$ cat src/rtl/contact_entry_if.sv
// ============================================================================
// contact_entry_if : keypad / call-controller signal bundle for contact_entry
// Revision 1.0
// ============================================================================
`default_nettype none

interface contact_entry_if;
  logic        key_valid;
  logic [3:0]  key_code;
  logic        cancel;
  logic        fsm_busy;
  logic        dial;
  logic        valid_cntct;
  logic [15:0] number;
  logic [2:0]  digit_count;
  logic        entry_err;
  logic        reject;

  modport master (
    output key_valid, key_code, cancel, fsm_busy,
    input  dial, valid_cntct, number, digit_count, entry_err, reject
  );

  modport slave (
    input  key_valid, key_code, cancel, fsm_busy,
    output dial, valid_cntct, number, digit_count, entry_err, reject
  );
endinterface

`default_nettype wire

$ cat src/rtl/contact_entry.sv
// ============================================================================
// contact_entry : 4-digit BCD keypad entry, contact match and dial handshake
// Revision 1.0
// ============================================================================
`default_nettype none

module contact_entry #(
  parameter logic [15:0] CONTACT0    = 16'h1234,
  parameter logic [15:0] CONTACT1    = 16'h5678,
  parameter logic [15:0] CONTACT2    = 16'h9012,
  parameter logic [15:0] CONTACT3    = 16'h0911,
  parameter int          REQ_TIMEOUT = 15
) (
  input  wire logic       clk,
  input  wire logic       reset,
  contact_entry_if.slave  bus
);

  localparam int CNT_W = (REQ_TIMEOUT < 2) ? 1 : $clog2(REQ_TIMEOUT);
  localparam logic [CNT_W-1:0] CNT_LAST = CNT_W'(REQ_TIMEOUT - 1);

  typedef enum logic [1:0] {
    ST_ENTRY   = 2'd0,
    ST_CHECK   = 2'd1,
    ST_REQUEST = 2'd2,
    ST_LOCKED  = 2'd3
  } state_t;

  state_t           state_q, state_d;
  logic [15:0]      number_q, number_d;
  logic [2:0]       count_q, count_d;
  logic             dial_q, dial_d;
  logic             valid_q, valid_d;
  logic             err_q, err_d;
  logic             reject_q, reject_d;
  logic [CNT_W-1:0] req_cnt_q, req_cnt_d;

  logic match;
  assign match = (number_q == CONTACT0) || (number_q == CONTACT1) ||
                 (number_q == CONTACT2) || (number_q == CONTACT3);

  always_comb begin
    state_d   = state_q;
    number_d  = number_q;
    count_d   = count_q;
    dial_d    = dial_q;
    valid_d   = valid_q;
    err_d     = 1'b0;
    reject_d  = 1'b0;
    req_cnt_d = req_cnt_q;

    if (bus.cancel) begin
      state_d   = ST_ENTRY;
      number_d  = 16'h0000;
      count_d   = 3'd0;
      dial_d    = 1'b0;
      valid_d   = 1'b0;
      req_cnt_d = '0;
    end else begin
      case (state_q)
        ST_ENTRY: begin
          if (bus.key_valid) begin
            if (bus.key_code <= 4'd9) begin
              if (count_q != 3'd4) begin
                number_d = {number_q[11:0], bus.key_code};
                count_d  = count_q + 3'd1;
              end else begin
                err_d = 1'b1;
              end
            end else if (bus.key_code == 4'hA) begin
              if (count_q != 3'd0) begin
                number_d = {4'h0, number_q[15:4]};
                count_d  = count_q - 3'd1;
              end
            end else if (bus.key_code == 4'hB) begin
              if (count_q == 3'd4) state_d = ST_CHECK;
              else                 err_d   = 1'b1;
            end else if (bus.key_code == 4'hC) begin
              number_d = 16'h0000;
              count_d  = 3'd0;
            end
          end
        end

        ST_CHECK: begin
          if (match) begin
            state_d   = ST_REQUEST;
            dial_d    = 1'b1;
            valid_d   = 1'b1;
            req_cnt_d = '0;
          end else begin
            state_d  = ST_ENTRY;
            reject_d = 1'b1;
            number_d = 16'h0000;
            count_d  = 3'd0;
          end
        end

        ST_REQUEST: begin
          // Busy wins over a timeout landing in the same cycle.
          if (bus.fsm_busy) begin
            state_d = ST_LOCKED;
            dial_d  = 1'b0;
            valid_d = 1'b0;
          end else if (req_cnt_q == CNT_LAST) begin
            state_d   = ST_ENTRY;
            err_d     = 1'b1;
            dial_d    = 1'b0;
            valid_d   = 1'b0;
            number_d  = 16'h0000;
            count_d   = 3'd0;
            req_cnt_d = '0;
          end else begin
            req_cnt_d = req_cnt_q + CNT_W'(1);
          end
        end

        ST_LOCKED: begin
          dial_d  = 1'b0;
          valid_d = 1'b0;
          if (!bus.fsm_busy) begin
            state_d  = ST_ENTRY;
            number_d = 16'h0000;
            count_d  = 3'd0;
          end
        end

        default: begin
          state_d  = ST_ENTRY;
          number_d = 16'h0000;
          count_d  = 3'd0;
          dial_d   = 1'b0;
          valid_d  = 1'b0;
        end
      endcase
    end
  end

  always_ff @(posedge clk or posedge reset) begin
    if (reset) begin
      state_q   <= ST_ENTRY;
      number_q  <= 16'h0000;
      count_q   <= 3'd0;
      dial_q    <= 1'b0;
      valid_q   <= 1'b0;
      err_q     <= 1'b0;
      reject_q  <= 1'b0;
      req_cnt_q <= '0;
    end else begin
      state_q   <= state_d;
      number_q  <= number_d;
      count_q   <= count_d;
      dial_q    <= dial_d;
      valid_q   <= valid_d;
      err_q     <= err_d;
      reject_q  <= reject_d;
      req_cnt_q <= req_cnt_d;
    end
  end

  assign bus.dial        = dial_q;
  assign bus.valid_cntct = valid_q;
  assign bus.number      = number_q;
  assign bus.digit_count = count_q;
  assign bus.entry_err   = err_q;
  assign bus.reject      = reject_q;

endmodule

`default_nettype wire

$ cat src/flat_wrapper.sv
// flat-port wrapper written by rule: the top's interface ports become plain ports
module contact_entry_flat 
#(
  parameter logic [15:0] CONTACT0    = 16'h1234,
  parameter logic [15:0] CONTACT1    = 16'h5678,
  parameter logic [15:0] CONTACT2    = 16'h9012,
  parameter logic [15:0] CONTACT3    = 16'h0911,
  parameter int          REQ_TIMEOUT = 15
)
  (clk, reset, bus_key_valid, bus_key_code, bus_cancel, bus_fsm_busy, bus_dial, bus_valid_cntct, bus_number, bus_digit_count, bus_entry_err, bus_reject);
  contact_entry_if bus_i ();
  input  wire logic clk;
  input  wire logic reset;
  input wire logic [$bits(bus_i.key_valid)-1:0] bus_key_valid;
  input wire logic [$bits(bus_i.key_code)-1:0] bus_key_code;
  input wire logic [$bits(bus_i.cancel)-1:0] bus_cancel;
  input wire logic [$bits(bus_i.fsm_busy)-1:0] bus_fsm_busy;
  output wire logic [$bits(bus_i.dial)-1:0] bus_dial;
  output wire logic [$bits(bus_i.valid_cntct)-1:0] bus_valid_cntct;
  output wire logic [$bits(bus_i.number)-1:0] bus_number;
  output wire logic [$bits(bus_i.digit_count)-1:0] bus_digit_count;
  output wire logic [$bits(bus_i.entry_err)-1:0] bus_entry_err;
  output wire logic [$bits(bus_i.reject)-1:0] bus_reject;
  assign bus_i.key_valid = bus_key_valid;
  assign bus_i.key_code = bus_key_code;
  assign bus_i.cancel = bus_cancel;
  assign bus_i.fsm_busy = bus_fsm_busy;
  assign bus_dial = bus_i.dial;
  assign bus_valid_cntct = bus_i.valid_cntct;
  assign bus_number = bus_i.number;
  assign bus_digit_count = bus_i.digit_count;
  assign bus_entry_err = bus_i.entry_err;
  assign bus_reject = bus_i.reject;
  contact_entry #(.CONTACT0(CONTACT0), .CONTACT1(CONTACT1), .CONTACT2(CONTACT2), .CONTACT3(CONTACT3), .REQ_TIMEOUT(REQ_TIMEOUT)) u_core (.clk(clk), .reset(reset), .bus(bus_i));
endmodule
$ cat config.mk
export PLATFORM = ihp-sg13g2
export DESIGN_NAME = contact_entry_flat
export DESIGN_NICKNAME = d
export VERILOG_FILES = /design/src/rtl/contact_entry_if.sv /design/src/rtl/contact_entry.sv /design/src/flat_wrapper.sv
export SDC_FILE = /design/constraint.sdc
export NUM_CORES = 1
export LEC_CHECK = 0
export ABC_AREA = 1
export BUFFER_PORTS_ARGS = -buffer_cell sg13g2_buf_2
export CAP_MARGIN = 10
export CORE_AREA = 20 20 110 122
export DETAILED_ROUTE_END_ITERATION = 8
export DIE_AREA = 0 0 130 142
export SLEW_MARGIN = 40
export SYNTH_ARGS = -nofsm -noshare
export SYNTH_HDL_FRONTEND = slang
export SYNTH_SLANG_ARGS = --single-unit
$ cat constraint.sdc
create_clock -name clk -period 1.51 [get_ports clk]
set_clock_uncertainty 0.1 [all_clocks]
set_input_delay 0.453 -clock clk [delete_from_list [all_inputs] [get_ports clk]]
set_output_delay 0.453 -clock clk [all_outputs]
set_load 0.005 [all_outputs]
==> results of run 1 <==
## cell families after synthesis
kind of cell | Yosys count | share of synthesized area, %
compound gates | 27 | 7.621
xor+xnor | 1 | 0.4178
buf+inv | 42 | 9.452
flops | 28 | 39.48
simple gates | 172 | 43.03
## cells in the final DEF, fill, tap and decap left out, types with 2 or more instances in the layout
master	Yosys	final
a21oi_1	6	6
inv_1	26	26
nor2_1	26	26
buf_4	2	14
inv_2	5	5
buf_2	2	37
a22oi_1	3	3
nand2_2	25	25
dfrbpq_1	28	28
nor3_1	9	9
o21ai_1	15	15
buf_1	3	27
nor2b_2	2	2
a21oi_2	2	2
nand3_1	39	39
nand2_1	58	58
nand2b_1	3	3
nor2b_1	2	2
## final cells by class
cell class	count	share of cell area [%]
Multi-Input combinational cell	200	43.60
Sequential cell	28	33.70
Timing Repair Buffer	73	16.27
Inverter	32	4.637
Clock buffer	5	1.783
## sequential cells by signal, indices dropped and copies added, names as in the netlist
| name | cells |
|---|---|
| u_core.state_q | 2 |
| u_core.bus.reject | 1 |
| u_core.bus.digit_count | 3 |
| u_core.req_cnt_q | 4 |
| u_core.bus.entry_err | 1 |
| u_core.bus.number | 16 |
| u_core.bus.dial | 1 |
## worst reg2reg max path: stages (launching register included)
cell and delay (ns):
dfrbpq_1 0.24, inv_1 0.07, nand2_1 0.10, nor3_1 0.14, nand2_2 0.09, a21oi_1 0.07
nand3_1 0.12, buf_4 0.13, buf_2 0.10, nand3_1 0.06, nand2_2 0.05
## synth_stat cells, types with 5 or more instances
master	n	area, sq um
nor2_1	26	188.7
a21oi_1	6	54.43
nand2_1	58	420.9
nand2_2	25	272.2
inv_2	5	36.29
o21ai_1	15	136.1
nor3_1	9	81.65
inv_1	26	141.5
dfrbpq_1	28	1372
nand3_1	39	353.8
## per-layer routing
| metal | track usage (%) | up-vias |
|---|---|---|
| Metal3 | 8.402 | 30 |
| Metal1 | - | 1023 |
| Metal4 | 0 | 0 |
| Metal5 | 0 | - |
| Metal2 | 14.51 | 827 |
## worst max-delay path by stage
stage / end / start / cells past startpoint
after CTS: u_core.bus.number[8]$_DFFE_PP0P_ / u_core.bus.number[15]$_DFFE_PP0P_ / 11
after global routing: u_core.bus.number[13]$_DFFE_PP0P_ / u_core.bus.number[15]$_DFFE_PP0P_ / 11
after detailed placement: u_core.bus.number[8]$_DFFE_PP0P_ / bus_key_code[2] / 11
after global placement: u_core.bus.number[6]$_DFFE_PP0P_ / bus_cancel / 8
after floorplan: u_core.bus.number[5]$_DFFE_PP0P_ / bus_cancel / 10
final: u_core.bus.number[15]$_DFFE_PP0P_ / bus_key_code[2] / 10
## power by group through the flow
stage                     Clock, W  Combinational (W)  Sequential [W]
final                     0.000280           0.000210         0.00106
after global routing      0.000317           0.000231         0.00106
after CTS                 0.000295           0.000212         0.00106
after detailed placement         0           0.000211         0.00107
after global placement           0           0.000209         0.00107
after floorplan                  0           0.000136         0.00107
## metrics by stage
stage	cell area [sq um]	hold WS [ns]
2_1_floorplan	3475	0.1778
3_3_place_gp	3997	0.1917
3_5_place_dp	3997	0.1985
4_1_cts	4070	0.2137
5_1_grt	4070	0.2293
6_report	4070	0.2065
==> results.sh, run 1 <==
export IMPL_outcome="completed"
export IMPL_dr_first_iter_drc_count=110
export IMPL_r2r_cells=10
export IMPL_worstSetupEndpointType="register"
export IMPL_drc=0
export IMPL_cts_resized=0
export IMPL_core_sq_mm=0.008822
export IMPL_wl_metal4_microns=194
export IMPL_cts_root_buf="buf_4"
export IMPL_initial_core_util_pct=39.39
export IMPL_drt_first_pass_iters=4
export IMPL_io_pins=32
export IMPL_grt_setup_unrepaired="no"
export IMPL_setup_viol=0
export IMPL_required_ns=1.49
export IMPL_antenna_cells=0
export IMPL_cp_common_cell="a21oi_2"
export IMPL_n_fill_cell=599
export IMPL_cts_hold_buffers_added=0
export IMPL_chipHeight_microns=142
export IMPL_startpoint_type="input pin"
export IMPL_period_minus_slack_ns=1.382
export IMPL_cts_tree="built"
export IMPL_postCtsSetupBuffers=0
export IMPL_path_cells="buf_2, inv_1, a21oi_2, nor2_1, a21oi_1, nand2_1, a21oi_2, buf_1, nand3_1, nand2_2"
export IMPL_hold_class="reg -> reg"
export IMPL_power_switching_w=0.0003047
export IMPL_highest_layer="Metal4"
export IMPL_clk_latency_ns=0.20
export IMPL_grt_pass1_wl_microns=11290
export IMPL_cts_sinks=28
export IMPL_syn_inst=270
export IMPL_hold_start="u_core.req_cnt_q[3]$_DFFE_PP0P_"
export IMPL_power_density_mw_per_mm2=380.6
export IMPL_dieWidth_microns=130
export IMPL_drive_gt1_share_pct=26.63
export IMPL_syn_area_sq_mm=0.003475
export IMPL_grt_max_degree=9
export IMPL_yosysSeqAreaShare_pct=39.48
export IMPL_syn_nets=279
export IMPL_comb_power_share_pct=13.6
export IMPL_critPathBufInv=3
export IMPL_slew_viol_final=0
export IMPL_synth_avg_cell_area_sq_um=12.87
export IMPL_crit_family="compound AO/OA/AOI/OAI gates"
export IMPL_syn_to_final_growth_pct=17.13
export IMPL_seqCellArea_sq_mm=0.001372
export IMPL_nets=349
export IMPL_drt_wirelength_per_cell_microns=21.44
export IMPL_wl_metal2_microns=4044
export IMPL_routed_wl_microns=7247
export IMPL_leakage_nw=303.7
export IMPL_p_int_w=0.001244
export IMPL_grt_usage_pct=5.495
export IMPL_pre_cts_slack_ns=-0.08498
export IMPL_ant_nets=0
export IMPL_port_buffers=31
export IMPL_worst_slack_ns=0.1279
export IMPL_numCtsBuffers=5
export IMPL_fin_util_pct=46.13
export IMPL_finalHoldViolCount=0
export IMPL_slew_headroom_pct=90.98
export IMPL_maxCapViolCount=0
export IMPL_cp_arrival_ns=1.37
export IMPL_fanout_violations=0
export IMPL_vdd_drop_max_mv=5.006
export IMPL_synth_ff_type="dfrbpq_1"
export IMPL_seqPwrFrac_pct=68.4
export IMPL_overflow=0
export IMPL_min_path_cells=2
export IMPL_r2r_setup_slack_ns=0.14
export IMPL_dieArea_sq_mm=0.01846
export IMPL_total_power_w=0.001549
export IMPL_grt_pass1_vias=1892
export IMPL_tns_ns=0
export IMPL_fmax_mhz=723.5
export IMPL_r2r_start="u_core.bus.number[7]$_DFFE_PP0P_"
export IMPL_dp_cells=333
export IMPL_synth_seq_cells=28
export IMPL_ys_types=30
export IMPL_htree_levels=2
export IMPL_swShare_pct=19.67
export IMPL_clk_pin_slew_ns=0.05
export IMPL_detail_route_vias_per_cell=5.562
export IMPL_vias=1880
export IMPL_critPathKind="in -> reg"
export IMPL_yosysWarnings=1
export IMPL_tightestPinTransition_ns=0.2261
export IMPL_worstReg2RegEnd="u_core.bus.number[15]$_DFFE_PP0P_"
export IMPL_critPathMaxStageDelay_ns=0.16
export IMPL_cts_buffer_depth=2
export IMPL_fin_cells=338
export IMPL_n_tap_cell=0
export IMPL_rows=26
export IMPL_gp_congestion=0.4891
export IMPL_hpwl_microns=5889
export IMPL_antenna_found_initial=0
export IMPL_slowest_stage="a21oi_2"
export IMPL_metal3_length_microns=3009
export IMPL_clockPowerShare_pct=18.1
export IMPL_min_to="u_core.req_cnt_q[3]$_DFFE_PP0P_"
export IMPL_post_route_period_util_pct=91.53
export IMPL_multi_input_area_sq_mm=0.001774
export IMPL_cp_max_fo=6
Power figures use the tool's default switching activity.
==> inputs of run 2 (changes only) <==
--- a/config.mk
+++ b/config.mk
@@ -8,9 +8,12 @@
 export ABC_AREA = 1
 export BUFFER_PORTS_ARGS = -buffer_cell sg13g2_buf_2
 export CAP_MARGIN = 10
+export CELL_PAD_IN_SITES_DETAIL_PLACEMENT = 0
+export CELL_PAD_IN_SITES_GLOBAL_PLACEMENT = 1
 export CORE_AREA = 20 20 110 122
 export DETAILED_ROUTE_END_ITERATION = 8
 export DIE_AREA = 0 0 130 142
+export PLACE_DENSITY_LB_ADDON = 0.1
 export SLEW_MARGIN = 40
 export SYNTH_ARGS = -nofsm -noshare
 export SYNTH_HDL_FRONTEND = slang
==> results.sh, run 2 (same netlist as run 1, synthesis figures left out) <==
export IMPL_outcome="completed"
export IMPL_ant_nets=0
export IMPL_power_density_mw_per_mm2=378.8
export IMPL_clk_latency_ns=0.20
export IMPL_worst_slack_ns=0.1254
export IMPL_maxCapViolCount=0
export IMPL_vdd_drop_max_mv=7.222
export IMPL_startpoint_type="input pin"
export IMPL_dieWidth_microns=130
export IMPL_vias=1892
export IMPL_stdcell_area_sq_mm=0.004104
export IMPL_fin_cells=342
export IMPL_dieArea_sq_mm=0.01846
export IMPL_grt_setup_unrepaired="no"
export IMPL_worstSetupEndpointType="register"
export IMPL_fin_util_pct=46.52
export IMPL_hold_class="reg -> reg"
export IMPL_cts_tree="built"
export IMPL_required_ns=1.49
export IMPL_cts_hold_buffers_added=0
export IMPL_cp_arrival_ns=1.37
export IMPL_n_tap_cell=0
export IMPL_worstReg2RegEnd="u_core.bus.number[12]$_DFFE_PP0P_"
export IMPL_tightestPinTransition_ns=0.2453
export IMPL_r2r_setup_slack_ns=0.14
export IMPL_core_sq_mm=0.008822
export IMPL_clockPowerShare_pct=18.2
export IMPL_setup_viol=0
export IMPL_layout_common_cells="58 x nand2_1, 39 x nand3_1, 39 x buf_2"
export IMPL_overflow=0
export IMPL_min_path_cells=2
export IMPL_slew_viol_final=0
export IMPL_seqPwrFrac_pct=68.1
export IMPL_port_buffers=31
export IMPL_final_common_cell="nand2_1"
export IMPL_cp_max_fo=8
export IMPL_slew_headroom_pct=90.22
export IMPL_numCtsBuffers=5
export IMPL_clk_pin_slew_ns=0.05
export IMPL_largest_register_ffs=16
export IMPL_hpwl_microns=6113
export IMPL_grt_pass1_wl_microns=12150
export IMPL_postCtsSetupBuffers=0
export IMPL_drt_first_pass_iters=4
export IMPL_drive_gt1_share_pct=27.49
export IMPL_period_minus_slack_ns=1.385
export IMPL_critPathKind="in -> reg"
export IMPL_antenna_found_initial=0
export IMPL_drc=0
export IMPL_total_power_w=0.001555
export IMPL_leakage_nw=308.0
export IMPL_cts_root_buf="buf_4"
export IMPL_p_int_w=0.001245
export IMPL_pre_cts_slack_ns=-0.07295
export IMPL_cts_buffer_depth=2
export IMPL_finalHoldViolCount=0
export IMPL_nets=353
export IMPL_chipHeight_microns=142
export IMPL_grt_max_degree=9
export IMPL_grt_usage_pct=5.866
export IMPL_rows=26
export IMPL_fanout_violations=0
export IMPL_fmax_mhz=722.2
export IMPL_grt_pass1_vias=2000
export IMPL_comb_power_share_pct=13.7
export IMPL_drt_wirelength_per_cell_microns=22.32
export IMPL_swShare_pct=19.87
export IMPL_cts_sinks=28
export IMPL_routed_wl_microns=7634
export IMPL_hold_start="u_core.bus.dial$_DFFE_PP0P_"
export IMPL_gp_congestion=0.5019
export IMPL_r2r_cells=12
export IMPL_dp_cells=337
export IMPL_detail_route_vias_per_cell=5.532
export IMPL_initial_core_util_pct=39.39
export IMPL_htree_levels=2
export IMPL_placed_area_sq_mm=0.004024
export IMPL_power_switching_w=0.0003088
export IMPL_io_pins=32
export IMPL_dr_first_iter_drc_count=85
export IMPL_post_route_period_util_pct=91.69
export IMPL_r2r_start="u_core.bus.number[7]$_DFFE_PP0P_"
export IMPL_syn_to_final_growth_pct=18.12
export IMPL_antenna_cells=0
export IMPL_min_to="u_core.bus.dial$_DFFE_PP0P_"
[run 2: changes by cell type in the layout (fill, tap and decap cells not counted)]
| cell | previous run | this run |
|---|---|---|
| buf_1 | 27 | 31 |
| dfrbpq_1 | 28 | 24 |
| dfrbpq_2 | 0 | 4 |
| buf_4 | 14 | 11 |
| buf_2 | 37 | 39 |
| buf_8 | 0 | 1 |
[run 2: through the flow]
stage	setup TNS, ns	hold slack [ns]
after floorplan	0	0.1778
after global placement	-0.4731	0.1927
after detailed placement	-0.6349	0.1994
after CTS	0	0.2143
after global routing	0	0.2338
final	0	0.2088
[run 2: how the worst max path moves through the flow]
stage / startpoint / to / slack [ns] / depth (start not counted)
finish: bus_key_code[3] / u_core.bus.number[6]$_DFFE_PP0P_ / 0.13 / 9
detailed placement: bus_key_code[3] / u_core.bus.number[6]$_DFFE_PP0P_ / -0.07 / 9
global placement: bus_key_code[3] / u_core.bus.number[6]$_DFFE_PP0P_ / -0.07 / 9
floorplan: bus_cancel / u_core.bus.number[5]$_DFFE_PP0P_ / 0.10 / 10
CTS: u_core.bus.number[5]$_DFFE_PP0P_ / u_core.bus.number[12]$_DFFE_PP0P_ / 0.11 / 9
global route: u_core.bus.number[7]$_DFFE_PP0P_ / u_core.bus.number[9]$_DFFE_PP0P_ / 0.001 / 12
[run 2: cell type report]
cell class / instances / area [sq um]
inverters: 32 / 188.7
multi-input cells: 200 / 1774
clock buffers: 5 / 72.58
fillers: 573 / 4717
flip-flops and latches: 28 / 1379
repair buffers: 77 / 689.5
[run 2: power groups by stage]
stage | Clock (W) | Combinational, W | Sequential, W
2_1_floorplan | 0 | 0.000136 | 0.00107
3_3_place_gp | 0 | 0.000215 | 0.00107
3_5_place_dp | 0 | 0.000216 | 0.00107
4_1_cts | 0.000298 | 0.000217 | 0.00106
5_1_grt | 0.000323 | 0.000238 | 0.00106
6_report | 0.000283 | 0.000213 | 0.00106
[run 2: timing repair]
| action | in CTS | in global routing |
|---|---|---|
| endpoints found under the hold margin | 0 | 0 |
| gates resized for setup | 0 | 4 |
| endpoints found under the setup margin | 0 | 7 |
[run 2: metal layers]
layer	track usage [%]	up-vias	wire (microns)
Metal2	15.80	819	4368
Metal3	8.723	34	3110
Metal4	0.02647	0	155
Metal1	-	1039	-
Metal5	0	-	0
[run 2: worst max-delay path, cell delays in order]
cell and delay (ns):
buf_2 0.06, inv_2 0.04, nor4_2 0.14, buf_1 0.16, buf_2 0.16, nand3_1 0.09, o21ai_1 0.07, nand3_1 0.14
nand2_2 0.05
==> inputs of run 3 (changes only) <==
--- a/config.mk
+++ b/config.mk
@@ -10,9 +10,9 @@
 export CAP_MARGIN = 10
 export CELL_PAD_IN_SITES_DETAIL_PLACEMENT = 0
 export CELL_PAD_IN_SITES_GLOBAL_PLACEMENT = 1
-export CORE_AREA = 20 20 110 122
+export CORE_AREA = 18 18 108 120
 export DETAILED_ROUTE_END_ITERATION = 8
-export DIE_AREA = 0 0 130 142
+export DIE_AREA = 0 0 126 138
 export PLACE_DENSITY_LB_ADDON = 0.1
 export SLEW_MARGIN = 40
 export SYNTH_ARGS = -nofsm -noshare
==> results.sh, run 3 (same netlist as run 1, synthesis figures left out) <==
export IMPL_maxCapViolCount=0
export IMPL_seqCellArea_sq_mm=0.001390
export IMPL_initial_core_util_pct=39.39
export IMPL_rows=26
export IMPL_syn_to_final_growth_pct=20.37
export IMPL_wl_metal2_microns=4011
export IMPL_worstSetupEndpointType="register"
export IMPL_htree_levels=2
export IMPL_grt_setup_unrepaired="no"
export IMPL_fanout_violations=0
export IMPL_cp_arrival_ns=1.36
export IMPL_layout_common_cells="57 x nand2_1, 41 x buf_2, 40 x buf_1"
export IMPL_wl_metal4_microns=273
export IMPL_dp_cells=346
export IMPL_cp_max_fo=8
export IMPL_grt_max_degree=9
export IMPL_n_fill_cell=576
export IMPL_metal3_length_microns=3153
export IMPL_nets=362
export IMPL_largest_register_ffs=16
export IMPL_tightestPinTransition_ns=0.1911
export IMPL_fmax_mhz=726.6
export IMPL_chipHeight_microns=138
export IMPL_power_density_mw_per_mm2=373.5
export IMPL_path_cells="buf_2, nor3_2, buf_1, buf_2, nand3_1, o21ai_1, nand3_1, nand2_2"
export IMPL_port_buffers=31
export IMPL_numCtsBuffers=5
export IMPL_critPathMaxStageDelay_ns=0.18
export IMPL_antenna_found_initial=0
export IMPL_cts_hold_buffers_added=0
export IMPL_postCtsSetupBuffers=0
export IMPL_vias=1912
export IMPL_slew_headroom_pct=92.38
export IMPL_leakage_nw=300.2
export IMPL_post_route_period_util_pct=91.14
export IMPL_fin_cells=351
export IMPL_required_ns=1.49
export IMPL_slowest_stage="buf_1"
export IMPL_cts_sinks=28
export IMPL_drive_gt1_share_pct=28.77
export IMPL_dieWidth_microns=126
export IMPL_dieArea_sq_mm=0.01739
export IMPL_vdd_drop_max_mv=10.13
export IMPL_critPathKind="in -> reg"
export IMPL_core_sq_mm=0.008822
export IMPL_routed_wl_microns=7438
export IMPL_grt_usage_pct=6.254
export IMPL_gp_congestion=0.4762
export IMPL_hold_slack_ns=0.2004
export IMPL_antenna_cells=0
export IMPL_total_power_w=0.001562
export IMPL_setup_viol=0
export IMPL_io_pins=32
export IMPL_startpoint_type="input pin"
export IMPL_dr_first_iter_drc_count=136
export IMPL_cts_buffer_depth=2
export IMPL_clk_latency_ns=0.20
export IMPL_tns_ns=0
export IMPL_cts_tree="built"
export IMPL_drt_wirelength_per_cell_microns=21.19
export IMPL_ant_nets=0
export IMPL_detail_route_vias_per_cell=5.447
export IMPL_hold_class="reg -> reg"
export IMPL_n_tap_cell=0
export IMPL_grt_pass1_vias=2042
export IMPL_period_minus_slack_ns=1.376
export IMPL_hpwl_microns=6040
export IMPL_drc=0
export IMPL_finalHoldViolCount=0
export IMPL_clk_pin_slew_ns=0.05
export IMPL_slew_viol_final=0
export IMPL_multi_input_area_sq_mm=0.001778
export IMPL_outcome="completed"
export IMPL_drt_first_pass_iters=4
export IMPL_grt_pass1_wl_microns=12340
export IMPL_cts_root_buf="buf_4"
export IMPL_overflow=0
export IMPL_final_common_cell="nand2_1"
-- run 3: cell types whose count changed in the layout (fill, tap and decap cells not counted) --
cell      previous run  this run
dfrbpq_2             4        10
buf_8                1         2
buf_1               31        40
buf_4               11         8
dfrbpq_1            24        18
buf_2               39        41
nand2_1             58        57
nand2_2             25        26
-- run 3: repair_timing --
action,in CTS,in global routing
hold endpoints to repair,0,0
gates resized for setup,0,11
setup endpoints to repair,0,19
-- run 3: cell type report --
cell class,instances,share of cell area (%)
Timing Repair Buffer,86,18.00
Sequential cell,28,33.23
Multi-Input combinational cell,200,42.52
Clock buffer,5,1.735
Inverter,32,4.512
-- run 3: critical path: cells and delay by family --
kind	cells	cell delay, ns
and+or+nand+nor	4	0.42
AOI/OAI and AO/OA	1	0.06
buffers and inverters	3	0.43
-- run 3: where the power goes --
| group | internal (W) | total (W) | switching (W) |
|---|---|---|---|
| Sequential | 0.00104 | 0.00106 | 0.0000224 |
| Clock | 0.000123 | 0.000283 | 0.000160 |
| Combinational | 0.0000932 | 0.000220 | 0.000126 |
-- run 3: through the flow --
| stage | util (%) | area [sq um] | setup WS, ns |
|---|---|---|---|
| floorplan | - | 3475 | 0.1021 |
| global placement | 46.34 | 4088 | -0.06588 |
| detailed placement | 46.34 | 4088 | -0.06524 |
| CTS | 47.16 | 4160 | 0.1174 |
| global route | 47.41 | 4182 | 0.01336 |
| finish | 47.41 | 4182 | 0.1337 |
-- run 3: metal layers --
layer,GRT usage [%],share of wire [%],up-vias
Metal1,-,-,1050
Metal2,16.10,54,829
Metal3,9.646,42,33
Metal5,0,0,-
Metal4,0,3.7,0
-- run 3: path summary, 6_finish.rpt --
check                                                  start                                end  slack, ns  depth (start not counted)
setup / recovery                                  bus_cancel   u_core.bus.number[5]$_DFFE_PP0P_       0.13                          8
setup reg to reg           u_core.bus.number[14]$_DFFE_PP0P_  u_core.bus.number[15]$_DFFE_PP0P_       0.16                         12
min in group asynchronous                              reset   u_core.bus.number[4]$_DFFE_PP0P_       0.51                          2
max in group asynchronous                              reset    u_core.req_cnt_q[0]$_DFFE_PP0P_       0.58                          3
hold reg to reg                  u_core.bus.dial$_DFFE_PP0P_        u_core.bus.dial$_DFFE_PP0P_       0.20                          2
hold / removal                   u_core.bus.dial$_DFFE_PP0P_        u_core.bus.dial$_DFFE_PP0P_       0.20                          2
